--- config.mk ---
export PLATFORM = asap7
export DESIGN_NAME = fetch_unit
export DESIGN_NICKNAME = d
export VERILOG_FILES = /design/src/rtl/cpu_pkg.sv /design/src/rtl/fetch_fifo.sv /design/src/rtl/fetch_unit.sv
export SDC_FILE = /design/constraint.sdc
export NUM_CORES = 1
export LEC_CHECK = 0
export BUFFER_PORTS_ARGS = -buffer_cell BUFx2_ASAP7_75t_R
export CAP_MARGIN = 20
export CORE_MARGIN = 0.5
export CORE_UTILIZATION = 55
export CORNER = TC
export CTS_CLUSTER_DIAMETER = 15
export DETAILED_ROUTE_END_ITERATION = 16
export MAX_ROUTING_LAYER = M5
export PLACE_DENSITY = 0.77
export SETUP_SLACK_MARGIN = 5.0
export SYNTH_ARGS = -nofsm -noshare
export SYNTH_HDL_FRONTEND = slang
export SYNTH_SLANG_ARGS = --single-unit
export TNS_END_PERCENT = 1
--- constraint.sdc ---
# times in ps, capacitances in fF
create_clock -name i_clk -period 390 [get_ports i_clk]
set_clock_uncertainty 5 [all_clocks]
set_input_delay 19.5 -clock i_clk [delete_from_list [all_inputs] [get_ports i_clk]]
set_output_delay 19.5 -clock i_clk [all_outputs]
set_load 1 [all_outputs]
--- src/rtl/cpu_pkg.sv ---
// Shared CPU front-end definitions: immediate-format selects, the opcodes
// fetch pre-decodes, the NOP bubble, and the {pc, inst} queue entry type.
package cpu_pkg;

  localparam logic [1:0]  IMM_I_TYPE = 2'b00;
  localparam logic [1:0]  IMM_S_TYPE = 2'b01;
  localparam logic [1:0]  IMM_B_TYPE = 2'b10;

  localparam logic [6:0]  OP_STORE   = 7'b0100011;
  localparam logic [6:0]  OP_BRANCH  = 7'b1100011;

  localparam logic [31:0] NOP_INST   = 32'h0000_0013;

  typedef struct packed {
    logic [31:0] pc;
    logic [31:0] inst;
  } fetch_entry_t;

  // Immediate format the generator needs; everything not S or B uses I.
  function automatic logic [1:0] imm_sel_f(input logic [6:0] opcode);
    case (opcode)
      OP_STORE:  imm_sel_f = IMM_S_TYPE;
      OP_BRANCH: imm_sel_f = IMM_B_TYPE;
      default:   imm_sel_f = IMM_I_TYPE;
    endcase
  endfunction

endpackage

--- src/rtl/fetch_fifo.sv ---
// DEPTH-entry queue of {pc, inst} between instruction memory and decode.
// Ports: i_push/i_data write the tail, i_pop drops the head (o_head),
// i_clear empties it (wins over push/pop); o_full, o_empty, o_count.
module fetch_fifo
  import cpu_pkg::*;
#(
  parameter int DEPTH = 2,
  localparam int CNT_W = $clog2(DEPTH + 1),
  localparam int PTR_W = (DEPTH > 1) ? $clog2(DEPTH) : 1
) (
  input  logic               i_clk,
  input  logic               i_rst_n,
  input  logic               i_push,
  input  logic               i_pop,
  input  logic               i_clear,
  input  fetch_entry_t       i_data,
  output fetch_entry_t       o_head,
  output logic               o_full,
  output logic               o_empty,
  output logic [CNT_W-1:0]   o_count
);

  localparam logic [PTR_W-1:0] LAST    = PTR_W'(DEPTH - 1);
  localparam logic [CNT_W-1:0] DEPTH_C = CNT_W'(DEPTH);

  fetch_entry_t           r_mem [DEPTH];
  logic [PTR_W-1:0]       r_wr_ptr, r_rd_ptr;
  logic [CNT_W-1:0]       r_count;
  logic                   w_push, w_pop;

  assign o_empty = (r_count == '0);
  assign o_full  = (r_count == DEPTH_C);
  assign o_count = r_count;
  assign o_head  = r_mem[r_rd_ptr];

  assign w_push  = i_push & ~i_clear;
  assign w_pop   = i_pop & ~i_clear & ~o_empty;

  always_ff @(posedge i_clk or negedge i_rst_n) begin
    if (!i_rst_n) begin
      r_wr_ptr <= '0;
      r_rd_ptr <= '0;
      r_count  <= '0;
    end else if (i_clear) begin
      r_wr_ptr <= '0;
      r_rd_ptr <= '0;
      r_count  <= '0;
    end else begin
      if (w_push) r_wr_ptr <= (r_wr_ptr == LAST) ? '0 : r_wr_ptr + PTR_W'(1);
      if (w_pop)  r_rd_ptr <= (r_rd_ptr == LAST) ? '0 : r_rd_ptr + PTR_W'(1);
      r_count <= r_count + CNT_W'(w_push) - CNT_W'(w_pop);
    end
  end

  // Payload needs no reset: r_count gates every read.
  always_ff @(posedge i_clk) begin
    if (w_push) r_mem[r_wr_ptr] <= i_data;
  end

endmodule

--- src/rtl/fetch_unit.sv ---
// Instruction fetch: owns the PC, issues word requests, queues returned
// instructions with their PC and hands them to decode, pre-decoding the
// immediate-format select. Redirects flush queued work and discard the
// responses still in flight.
// Ports: i_clk/i_rst_n; o_imem_req/o_imem_addr/i_imem_gnt request side;
// i_imem_rvalid/i_imem_rdata in-order responses; i_redirect/i_redirect_pc
// from execute; o_inst_valid/i_dec_ready/o_inst/o_pc/o_imm_sel to decode.
module fetch_unit
  import cpu_pkg::*;
#(
  parameter logic [31:0] RESET_PC = 32'h0000_0000,
  parameter int          DEPTH    = 2
) (
  input  logic        i_clk,
  input  logic        i_rst_n,
  output logic        o_imem_req,
  output logic [31:0] o_imem_addr,
  input  logic        i_imem_gnt,
  input  logic        i_imem_rvalid,
  input  logic [31:0] i_imem_rdata,
  input  logic        i_redirect,
  input  logic [31:0] i_redirect_pc,
  output logic        o_inst_valid,
  input  logic        i_dec_ready,
  output logic [31:0] o_inst,
  output logic [31:0] o_pc,
  output logic [1:0]  o_imm_sel
);

  localparam int CNT_W = $clog2(DEPTH + 1);
  localparam int PTR_W = (DEPTH > 1) ? $clog2(DEPTH) : 1;
  localparam logic [CNT_W:0]   DEPTH_C = (CNT_W + 1)'(DEPTH);
  localparam logic [PTR_W-1:0] LAST    = PTR_W'(DEPTH - 1);

  logic [31:0]       r_pc;
  logic [CNT_W-1:0]  r_out;     // requests granted, response not yet seen
  logic [CNT_W-1:0]  r_drop;    // stale responses still to be discarded
  logic [31:0]       r_ifpc [DEPTH];
  logic [PTR_W-1:0]  r_if_wr, r_if_rd;

  fetch_entry_t      w_head, w_push_data;
  logic              w_full, w_empty, w_pop, w_push, w_fire;
  logic [CNT_W-1:0]  w_count;
  logic [CNT_W:0]    w_used;

  assign o_inst_valid = ~w_empty & ~i_redirect;
  assign w_pop        = o_inst_valid & i_dec_ready;

  // Slots are counted after this cycle's pop so a slot drained by decode can
  // be re-requested in the same cycle; that is what sustains 1 inst/cycle.
  assign w_used      = {1'b0, r_out} + {1'b0, w_count} - {{CNT_W{1'b0}}, w_pop};
  // Gated by reset so the request drops the instant reset asserts.
  assign o_imem_req  = i_rst_n & ~i_redirect & (w_used < DEPTH_C);
  assign o_imem_addr = r_pc;
  assign w_fire      = o_imem_req & i_imem_gnt;

  assign w_push      = i_imem_rvalid & ~i_redirect & (r_drop == '0);
  assign w_push_data = '{pc: r_ifpc[r_if_rd], inst: i_imem_rdata};

  fetch_fifo #(.DEPTH(DEPTH)) u_fifo (
    .i_clk   (i_clk),
    .i_rst_n (i_rst_n),
    .i_push  (w_push),
    .i_pop   (w_pop),
    .i_clear (i_redirect),
    .i_data  (w_push_data),
    .o_head  (w_head),
    .o_full  (w_full),
    .o_empty (w_empty),
    .o_count (w_count)
  );

  // When empty, o_pc shows the next fetch PC (RESET_PC out of reset).
  assign o_inst    = w_empty ? NOP_INST : w_head.inst;
  assign o_pc      = w_empty ? r_pc     : w_head.pc;
  assign o_imm_sel = imm_sel_f(o_inst[6:0]);

  always_ff @(posedge i_clk or negedge i_rst_n) begin
    if (!i_rst_n) begin
      r_pc   <= RESET_PC;
      r_out  <= '0;
      r_drop <= '0;
    end else begin
      r_out <= r_out + CNT_W'(w_fire) - CNT_W'(i_imem_rvalid);
      if (i_redirect) begin
        r_pc   <= i_redirect_pc & ~32'h3;
        // Everything still outstanding is stale; a response landing now is
        // already discarded, so it does not need a drop credit.
        r_drop <= r_out - CNT_W'(i_imem_rvalid);
      end else begin
        if (w_fire) r_pc <= r_pc + 32'd4;
        if (i_imem_rvalid && r_drop != '0) r_drop <= r_drop - CNT_W'(1);
      end
    end
  end

  // PCs of in-flight requests; responses are in order, so every response
  // (kept or dropped) retires the oldest entry.
  always_ff @(posedge i_clk or negedge i_rst_n) begin
    if (!i_rst_n) begin
      r_if_wr <= '0;
      r_if_rd <= '0;
    end else begin
      if (w_fire)        r_if_wr <= (r_if_wr == LAST) ? '0 : r_if_wr + PTR_W'(1);
      if (i_imem_rvalid) r_if_rd <= (r_if_rd == LAST) ? '0 : r_if_rd + PTR_W'(1);
    end
  end

  always_ff @(posedge i_clk) begin
    if (w_fire) r_ifpc[r_if_wr] <= r_pc;
  end

  a_no_push_full: assert property (@(posedge i_clk) disable iff (!i_rst_n)
    !(w_push && w_full));

endmodule

# Yosys cells after proc, flatten, opt, wreduce, memory -nomap -nowiden
# Memories as Yosys holds them, arrays and structs flattened.
# Index checks and enable logic that the tools add are counted.
# word_totals
regBits	42
ramBits	192
inputBits	70
out_inout_bits	100
elab_cells	66
memories	2
# classes
add_sub_neg	13
magnitude_cmp	1
eq_ne	2
n_mux	20
bitwise_logic	12
reduce_logical	8
# mem_list
name	words	word_bits	read_ports	rd_ports_with_merged_regs	write_ports	line	text
u_fifo.r_mem	2	64	1	0	1	fetch_fifo.sv:26	fetch_entry_t r_mem [DEPTH];
r_ifpc	2	32	1	0	1	fetch_unit.sv:38	logic [31:0] r_ifpc [DEPTH];
# ops
cell	n
32-bit 2-to-1 mux	4
32-bit by 3-bit adder with 32-bit output (second input constant)	1
1-bit 2-to-1 mux	12
1-bit AND	10
2-bit nonzero test	5
7-bit by 6-bit == test with 1-bit output (second input constant)	1
7-bit == test (second input constant)	1
2-bit 2-to-1 mux	3
2-bit by 1-bit subtractor with 2-bit output	3
1-bit adder (second input constant)	4
2-bit by 1-bit adder with 2-bit output	2
2-bit logical NOT	2
2-bit one-hot mux with 2 select lines	1
2-bit by 2-bit adder with 3-bit output	1
3-bit by 2-bit < comparator with 1-bit output (second input constant)	1
3-bit by 1-bit subtractor with 3-bit output	1
1-bit NOT	2
2-bit by 1-bit subtractor with 2-bit output (second input constant)	1
1-bit logical AND	1

# Depth between registers and ports, before layout
# Gate-level depths: netlist of run 1.
# logic_depth
depth_word	10
depth_mapped	9
ltp_nobuf	6

# Cells and area by module
# A second synthesis of run 1 with hierarchy kept.
# hier_totals
cells_unflattened	1325
area_unflattened_um2	167.203
# by_module_without_submodules
mod	instances	cells_per_inst	area_each_um2	seq_area_each_um2
fetch_fifo	1	649	84.608	38.841
fetch_unit	1	676	82.596	31.143

# Worst setup path after synthesis of run 1
# OpenSTA, ideal clock, no wires.
# synth_timing
path_kind	register to register
start	reg r_pc[16], in the netlist o_imem_addr[16]
end	reg r_pc[26], in the netlist o_imem_addr[26]
setup_time_ps	18.8
t_arrival_ps	295.2
t_required_ps	366.2
path_slack_ps	71.0
path_stages_with_launch	7
path_buffers	0
period_less_slack_ps	319.0
path_cell_list	DFFASRHQNx1 > OR5x1 > OR4x1 > NOR2x1 > AND5x1 > AO32x1 > AO21x2
# synth_via
elab_chain_cells	3
# synth_lines
element	line	text
start, declared	fetch_unit.sv:35	logic [31:0] r_pc;
start signal, assigned	fetch_unit.sv:86	r_pc <= i_redirect_pc & ~32'h3;
start signal, assigned	fetch_unit.sv:91	if (w_fire) r_pc <= r_pc + 32'd4;
32-bit by 3-bit adder with 32-bit output	fetch_unit.sv:91	
32-bit 2-to-1 mux	fetch_unit.sv:91	
32-bit 2-to-1 mux	fetch_unit.sv:85	if (i_redirect) begin
# No other way between the ends. The select of a mux whose other input is x is not followed.
# A chain may end at the register's enable or synchronous reset.

# Worst setup path after layout of run 1
# layout_timing
start	reg u_fifo.r_rd_ptr
end	out o_imm_sel[0]
# layout_via
elab_chain_cells	4
elab_cells_between_ends	5
classes_between	2 x eq/ne; 2 x mux; 1 x memory
# layout_lines
element	line	text
start, declared	fetch_fifo.sv:27	logic [PTR_W-1:0] r_wr_ptr, r_rd_ptr;
start signal, assigned	fetch_fifo.sv:50	if (w_pop) r_rd_ptr <= (r_rd_ptr == LAST) ? '0 : r_rd_ptr + PTR_W'(1);
memory read 2 x 64 bit (*)	n/a	
32-bit 2-to-1 mux (*)	fetch_unit.sv:74	assign o_inst = w_empty ? NOP_INST : w_head.inst;
7-bit == test / 7-bit by 6-bit == test with 1-bit output (equally long branches)	cpu_pkg.sv:21	case (opcode)
2-bit one-hot mux with 2 select lines (*)	cpu_pkg.sv:21	
end, declared	fetch_unit.sv:27	output logic [1:0] o_imm_sel
# Every way passes the cells marked *; elsewhere a longest branch is shown, timed or not.

==> impl_metrics.ini, run 1 <==
[status]
outcome = completed

[die]
io_pins = 170
die_w_um = 17.8
die_y_um = 17.8
rows = 62
die_area_um2 = 316
start_util = 0.553
core_um2 = 280

[placement]
gp_congestion = 0.580
place_inst = 1485
hpwl_um = 1980
io_buffer_count = 163

[sta]
relSlewSlack = 0.210
hold_ws_ps = 5.39
finalSetupTns_ps = 0
rsz0062_at_grt = yes
tightestPinTransition_ps = 253
fmax_mhz = 2660
period_minus_slack_ps = 376
finalSetupViolCount = 0
period_share = 0.965
slew_viol_final = 0
finalHoldViolCount = 0

[power_and_ir_drop]
power_density_nw_per_um2 = 16700
leakage_nw = 158
irDropWorstVdd_v = 0.00602

[clock_tree]
htree_levels = 1
clk_latency_ps = 98
cts_tree = built
clockBufferDepth = 3
root_buffer = BUFx4
numCtsBuffers = 26
clkTransAtPathRegs_ps = 16
numClockSinks = 224

[synthesis]
ys_types = 30
ys_seq_area_frac = 0.444
synth.avg_cell_area_um2 = 0.126
ys_ff_latch = 224
yosys_warnings = 1
synthCells = 1228
syn_area_um2 = 155

[grt]
use_m3 = 0.262
grt_max_degree = 83
first_global_vias = 11600
grt_pass1_wl_um = 5500
busiest_layer = M2
grt_use_m4 = 0.0256
grt_overflow = 0
grtUsageTotal = 0.167
use_m2 = 0.315

[worst_setup_path]
critPathArrivalTime_ps = 352
r2r_cells = 7
critical_path.cell_chain = BUFx3 > AND2x2 > AO21x1 > NAND2x1 > AND4x1 > AND3x1 > BUFx2
cp_max_fo = 8
cp-end-kind = output port
critical_path_required_ps = 366
crit_path_top_delay_cell = DFFASRHQNx1
cpPeakStageDelay_ps = 70
r2r-end = o_imem_addr[26]
worstSetupPathType = flop to output port
r2r_start = o_imem_addr[16]
r2r_setup_slack_ps = 18
cp-start-kind = flop

[routing]
drt-total-wl_um = 3410
vias = 12600
wl_per_cell_um = 1.88
ant_nets = 0
firstDrtPassIters = 5
drc = 0
viasPerCell = 6.93
first_iter_violations = 265

[hold_path]
hold_path.class = primary input to flop
worst_hold_path.num_cells = 6
holdPathEnd = o_imem_addr[3]
hold_start = i_redirect_pc[3]

[flow_run]
drv_cap = 0

[layout]
regArea_um2 = 68.8
instances_no_fill = 1813
area_growth_pct = 25.8
n_fill_cell = 1355
n_antenna_cell = 0
fin_nets = 1739
drive_gt1_frac = 0.420
multi_input_area_um2 = 72.6
## registers in the layout, indices dropped and copies added (netlist names)
name / count
u_fifo.r_wr_ptr: 1
r_drop: 2
r_ifpc: 60
o_imem_addr: 30
r_if_wr: 1
r_out: 2
u_fifo.r_mem: 124
u_fifo.o_count: 2
u_fifo.r_rd_ptr: 1
r_if_rd: 1
## critical path, delay by kind of cell, from the launching register on
family | cells | cell delay, ps
buf+inv | 2 | 54
flops | 1 | 70
compound gates | 1 | 24
simple gates | 4 | 106
## how the worst max path moves through the flow
stage	from	end	cells after the start
3_3_place_gp	o_imem_addr[6]	o_imem_addr[25]	6
6_report	u_fifo.r_rd_ptr	o_imm_sel[0]	7
5_1_grt	u_fifo.r_rd_ptr	o_imm_sel[0]	7
3_5_place_dp	o_imem_addr[6]	o_imem_addr[26]	6
4_1_cts	u_fifo.o_count[0]	o_imm_sel[0]	7
2_1_floorplan	o_imem_addr[16]	o_imem_addr[26]	6
## synth_stat cells
cell type,n,area share
AND5x1,3,0.0023
DFFASRHQNx1,40,0.098
AO32x1,21,0.016
BUFx6f,2,0.0019
TIELOx1,1,0.00028
OR5x1,2,0.0015
XNOR2x2,7,0.0072
BUFx3,8,0.0045
AND2x2,11,0.0062
OR3x1,17,0.0096
NOR2x1,138,0.078
TIEHIx1,1,0.00028
DFFHQNx1,184,0.35
OA21x2,97,0.064
XOR2x2,1,0.0010
AOI21x1,1,0.00075
OA211x2,60,0.045
AO221x1,8,0.0075
AND3x1,6,0.0034
BUFx2,89,0.042
AO21x1,230,0.13
AO22x1,1,0.00085
NAND2x1,129,0.073
AND4x1,9,0.0059
OR2x2,9,0.0051
AO21x2,3,0.0020
AO31x2,1,0.0015
OR4x1,9,0.0059
INVx1,138,0.039
OAI21x1,2,0.0015
## metal layers
| layer | part of all wire | wire, µm |
|---|---|---|
| M2 | 0.38 | 1280 |
| M3 | 0.49 | 1660 |
| M4 | 0.11 | 377 |
| M5 | 0.026 | 88 |
| M6 | 0 | 0 |
| M7 | 0 | 0 |
## layout make-up
| cell class | count | area share |
|---|---|---|
| tie cells | 44 | 0.00987 |
| inverters | 138 | 0.0310 |
| flip-flops and latches | 224 | 0.353 |
| repair buffers | 470 | 0.182 |
| clock buffers | 48 | 0.0333 |
| well taps | 124 | 0.0185 |
| multi-input cells | 765 | 0.372 |
## power by group
part	switching [mW]	internal (mW)	total (mW)
sequential	0.222	1.22	1.44
combinational	0.554	0.735	1.29
clock	0.235	0.298	0.533
## metrics by stage
| step | util | cell area (µm²) | total power, mW | setup slack [ps] |
|---|---|---|---|---|
| 6_report | 0.696 | 195 | 3.26 | 13.8 |
| 5_1_grt | 0.696 | 195 | 3.37 | 4.66 |
| 4_1_cts | 0.694 | 195 | 3.25 | 14.3 |
| 3_5_place_dp | 0.598 | 168 | 2.63 | 38.3 |
| 3_3_place_gp | 0.598 | 168 | 2.61 | 42.5 |
| 2_1_floorplan | - | 157 | 2.46 | 71.0 |
## kinds of logic after synthesis
family / Yosys count / synth area share
AOI/OAI and AO/OA: 424 / 0.269
xor gates and xnor gates: 8 / 0.00828
buffers and inverters: 237 / 0.0873
DFF: 224 / 0.444
other: 2 / 0.000565
and+or+nand+nor: 333 / 0.191
## placed cells by master, fill, tap and decap left out, types with 2 or more instances in the layout
cell           n
NOR2x1       138
AND5x1         3
AO221x1        8
BUFx4          3
OR3x1         17
BUFx6f         8
BUFx4f         5
INVx1        138
AO21x1       230
AND3x1         6
BUFx2        455
NAND2x1      128
TIEHIx1       40
OAI21x1        2
AND4x1         9
TIELOx1        4
AO21x2         3
OR2x2          9
AND2x2        11
OR5x1          2
OA21x2        97
DFFASRHQNx1   40
DFFHQNx1     184
OR4x1          8
AO32x1        21
BUFx8         25
BUFx3         18
OA211x2       60
XNOR2x2        7
BUFx10         4
## repair_timing
item,in CTS,in global routing
hold endpoints to repair,143,3
hold buffers,275,3
setup endpoints to repair,25,13
resized for setup,5,4
setup buffers,2,0
(Power assumes the default switching activity.)
==> run 2: changes to the inputs <==
CORE_UTILIZATION = 35   (was 55)
PLACE_DENSITY = 0.54   (was 0.77)
==> impl_metrics.ini, run 2 (synthesis gave the netlist of run 1 again) <==
[status]
outcome = completed

[sta]
rsz0062_at_grt = yes
relSlewSlack = 0.403
tightestPinTransition_ps = 191
slew_viol_final = 0
finalHoldViolCount = 0
finalSetupViolCount = 0
fmax_mhz = 2700
hold_ws_ps = 8.60
finalSetupTns_ps = 0
period_minus_slack_ps = 370
period_share = 0.948

[clock_tree]
numClockSinks = 224
cts_tree = built
clkTransAtPathRegs_ps = 16
root_buffer = BUFx4
htree_levels = 1
clockBufferDepth = 3
numCtsBuffers = 29
clk_latency_ps = 102

[die]
die_area_um2 = 486
rows = 77
die_w_um = 22.0
start_util = 0.356
io_pins = 170
die_y_um = 22.0
core_um2 = 436

[power_and_ir_drop]
power_density_nw_per_um2 = 16500
leakage_nw = 165
irDropWorstVdd_v = 0.00469
power_mw = 3.32

[routing]
ant_nets = 0
wl_per_cell_um = 1.93
drt-total-wl_um = 3680
vias = 12500
drc = 0
firstDrtPassIters = 4
viasPerCell = 6.53
first_iter_violations = 254

[grt]
first_global_vias = 11600
grtUsageTotal = 0.117
grt_pass1_wl_um = 5720
grt_overflow = 0
grt_max_degree = 64

[worst_setup_path]
crit_path_end = o_imem_addr[31]
critPathArrivalTime_ps = 457
startpoint = r_out[0]
r2r_start = r_out[0]
cp_max_fo = 59
r2r_cells = 9
r2r_setup_slack_ps = 20
r2r-end = o_imem_addr[31]
critical_path_required_ps = 477
worstSetupPathType = flop to flop
cp-end-kind = flop
cp-start-kind = flop

[placement]
post_dp_cell_area_um2 = 169
gp_congestion = 0.587
io_buffer_count = 163
hpwl_um = 2200

[layout]
regArea_um2 = 68.8
final_cell_mix = BUFx2, AO21x1, DFFHQNx1
n_antenna_cell = 0
max_flop_register = u_fifo.r_mem
area_growth_pct = 30.0
final_common_cell = BUFx2
stdcell_area_um2 = 201
multi_input_area_um2 = 72.6
n_fill_cell = 2295
largest_register_ffs = 124
fin_util = 0.462
fin_nets = 1802
drive_gt1_frac = 0.442

[hold_path]
hold_path.class = primary input to flop

[flow_run]
drv_cap = 0
[run 2: changes by cell type in the layout (fill, tap and decap cells not counted), sizes merged]
cell,before,now
INV,138,140
BUF,518,582
[run 2: what timing repair did]
item / CTS / global route
setup buffers: 2 / 1
hold buffers: 316 / 17
setup endpoints to repair: 32 / 37
pin swaps: 0 / 0
hold endpoints to repair: 143 / 16
resized for setup: 5 / 6
cloned: 1 / 0
[run 2: per-stage QoR]
| stage | worst slack [ps] | cells |
|---|---|---|
| after CTS | 5.62 | 1891 |
| after floorplan | 71.0 | 1270 |
| final | 20.1 | 1909 |
| after global placement | 35.3 | 1518 |
| after detailed placement | 34.9 | 1518 |
| after global routing | 4.87 | 1909 |
[run 2: power by group]
group / internal, mW / total (mW) / leakage, nW / switching (mW)
Clock: 0.328 / 0.578 / 9.24 / 0.250
Combinational: 0.751 / 1.31 / 107 / 0.555
Sequential: 1.22 / 1.43 / 48.9 / 0.216
Total: 2.30 / 3.32 / 165 / 1.02
[run 2: area by class of cell]
class                      count  area share
multi-input combinational    765       0.360
sequential                   224       0.342
timing repair buffer         530       0.200
clock buffer                  52      0.0353
inverter                     138      0.0300
tap                          154      0.0223
tie                           44     0.00955
clock inverter                 2    0.000724
[run 2: layer usage]
layer | global-route usage | wire length, µm
M2 | 0.220 | 1600
M3 | 0.182 | 1720
M4 | 0.0153 | 253
M5 | 0.0206 | 106
M6 | - | 0
M7 | - | 0
[run 2: worst min-delay path by stage]
stage | start | to | slack, ps | cells after the start
after floorplan | i_rst_n | o_imem_addr[10] | -7 | 0
after global placement | i_imem_rdata[13] | u_fifo.r_mem[0][13] | 41 | 2
after detailed placement | i_imem_rdata[11] | u_fifo.r_mem[0][11] | 41 | 2
after CTS | i_redirect_pc[17] | o_imem_addr[17] | -15 | 5
after global routing | i_redirect_pc[14] | o_imem_addr[14] | 2 | 6
final | i_redirect_pc[14] | o_imem_addr[14] | 9 | 6
[run 2: worst max-delay path: stages, from the launching register on]
cell and delay (ps):
DFFASRHQNx1 81, OA21x2 34, AO31x2 21, OA21x2 27, BUFx10 31, BUFx3 47, AO32x1 33, BUFx2 20
AO21x1 21, BUFx2 18
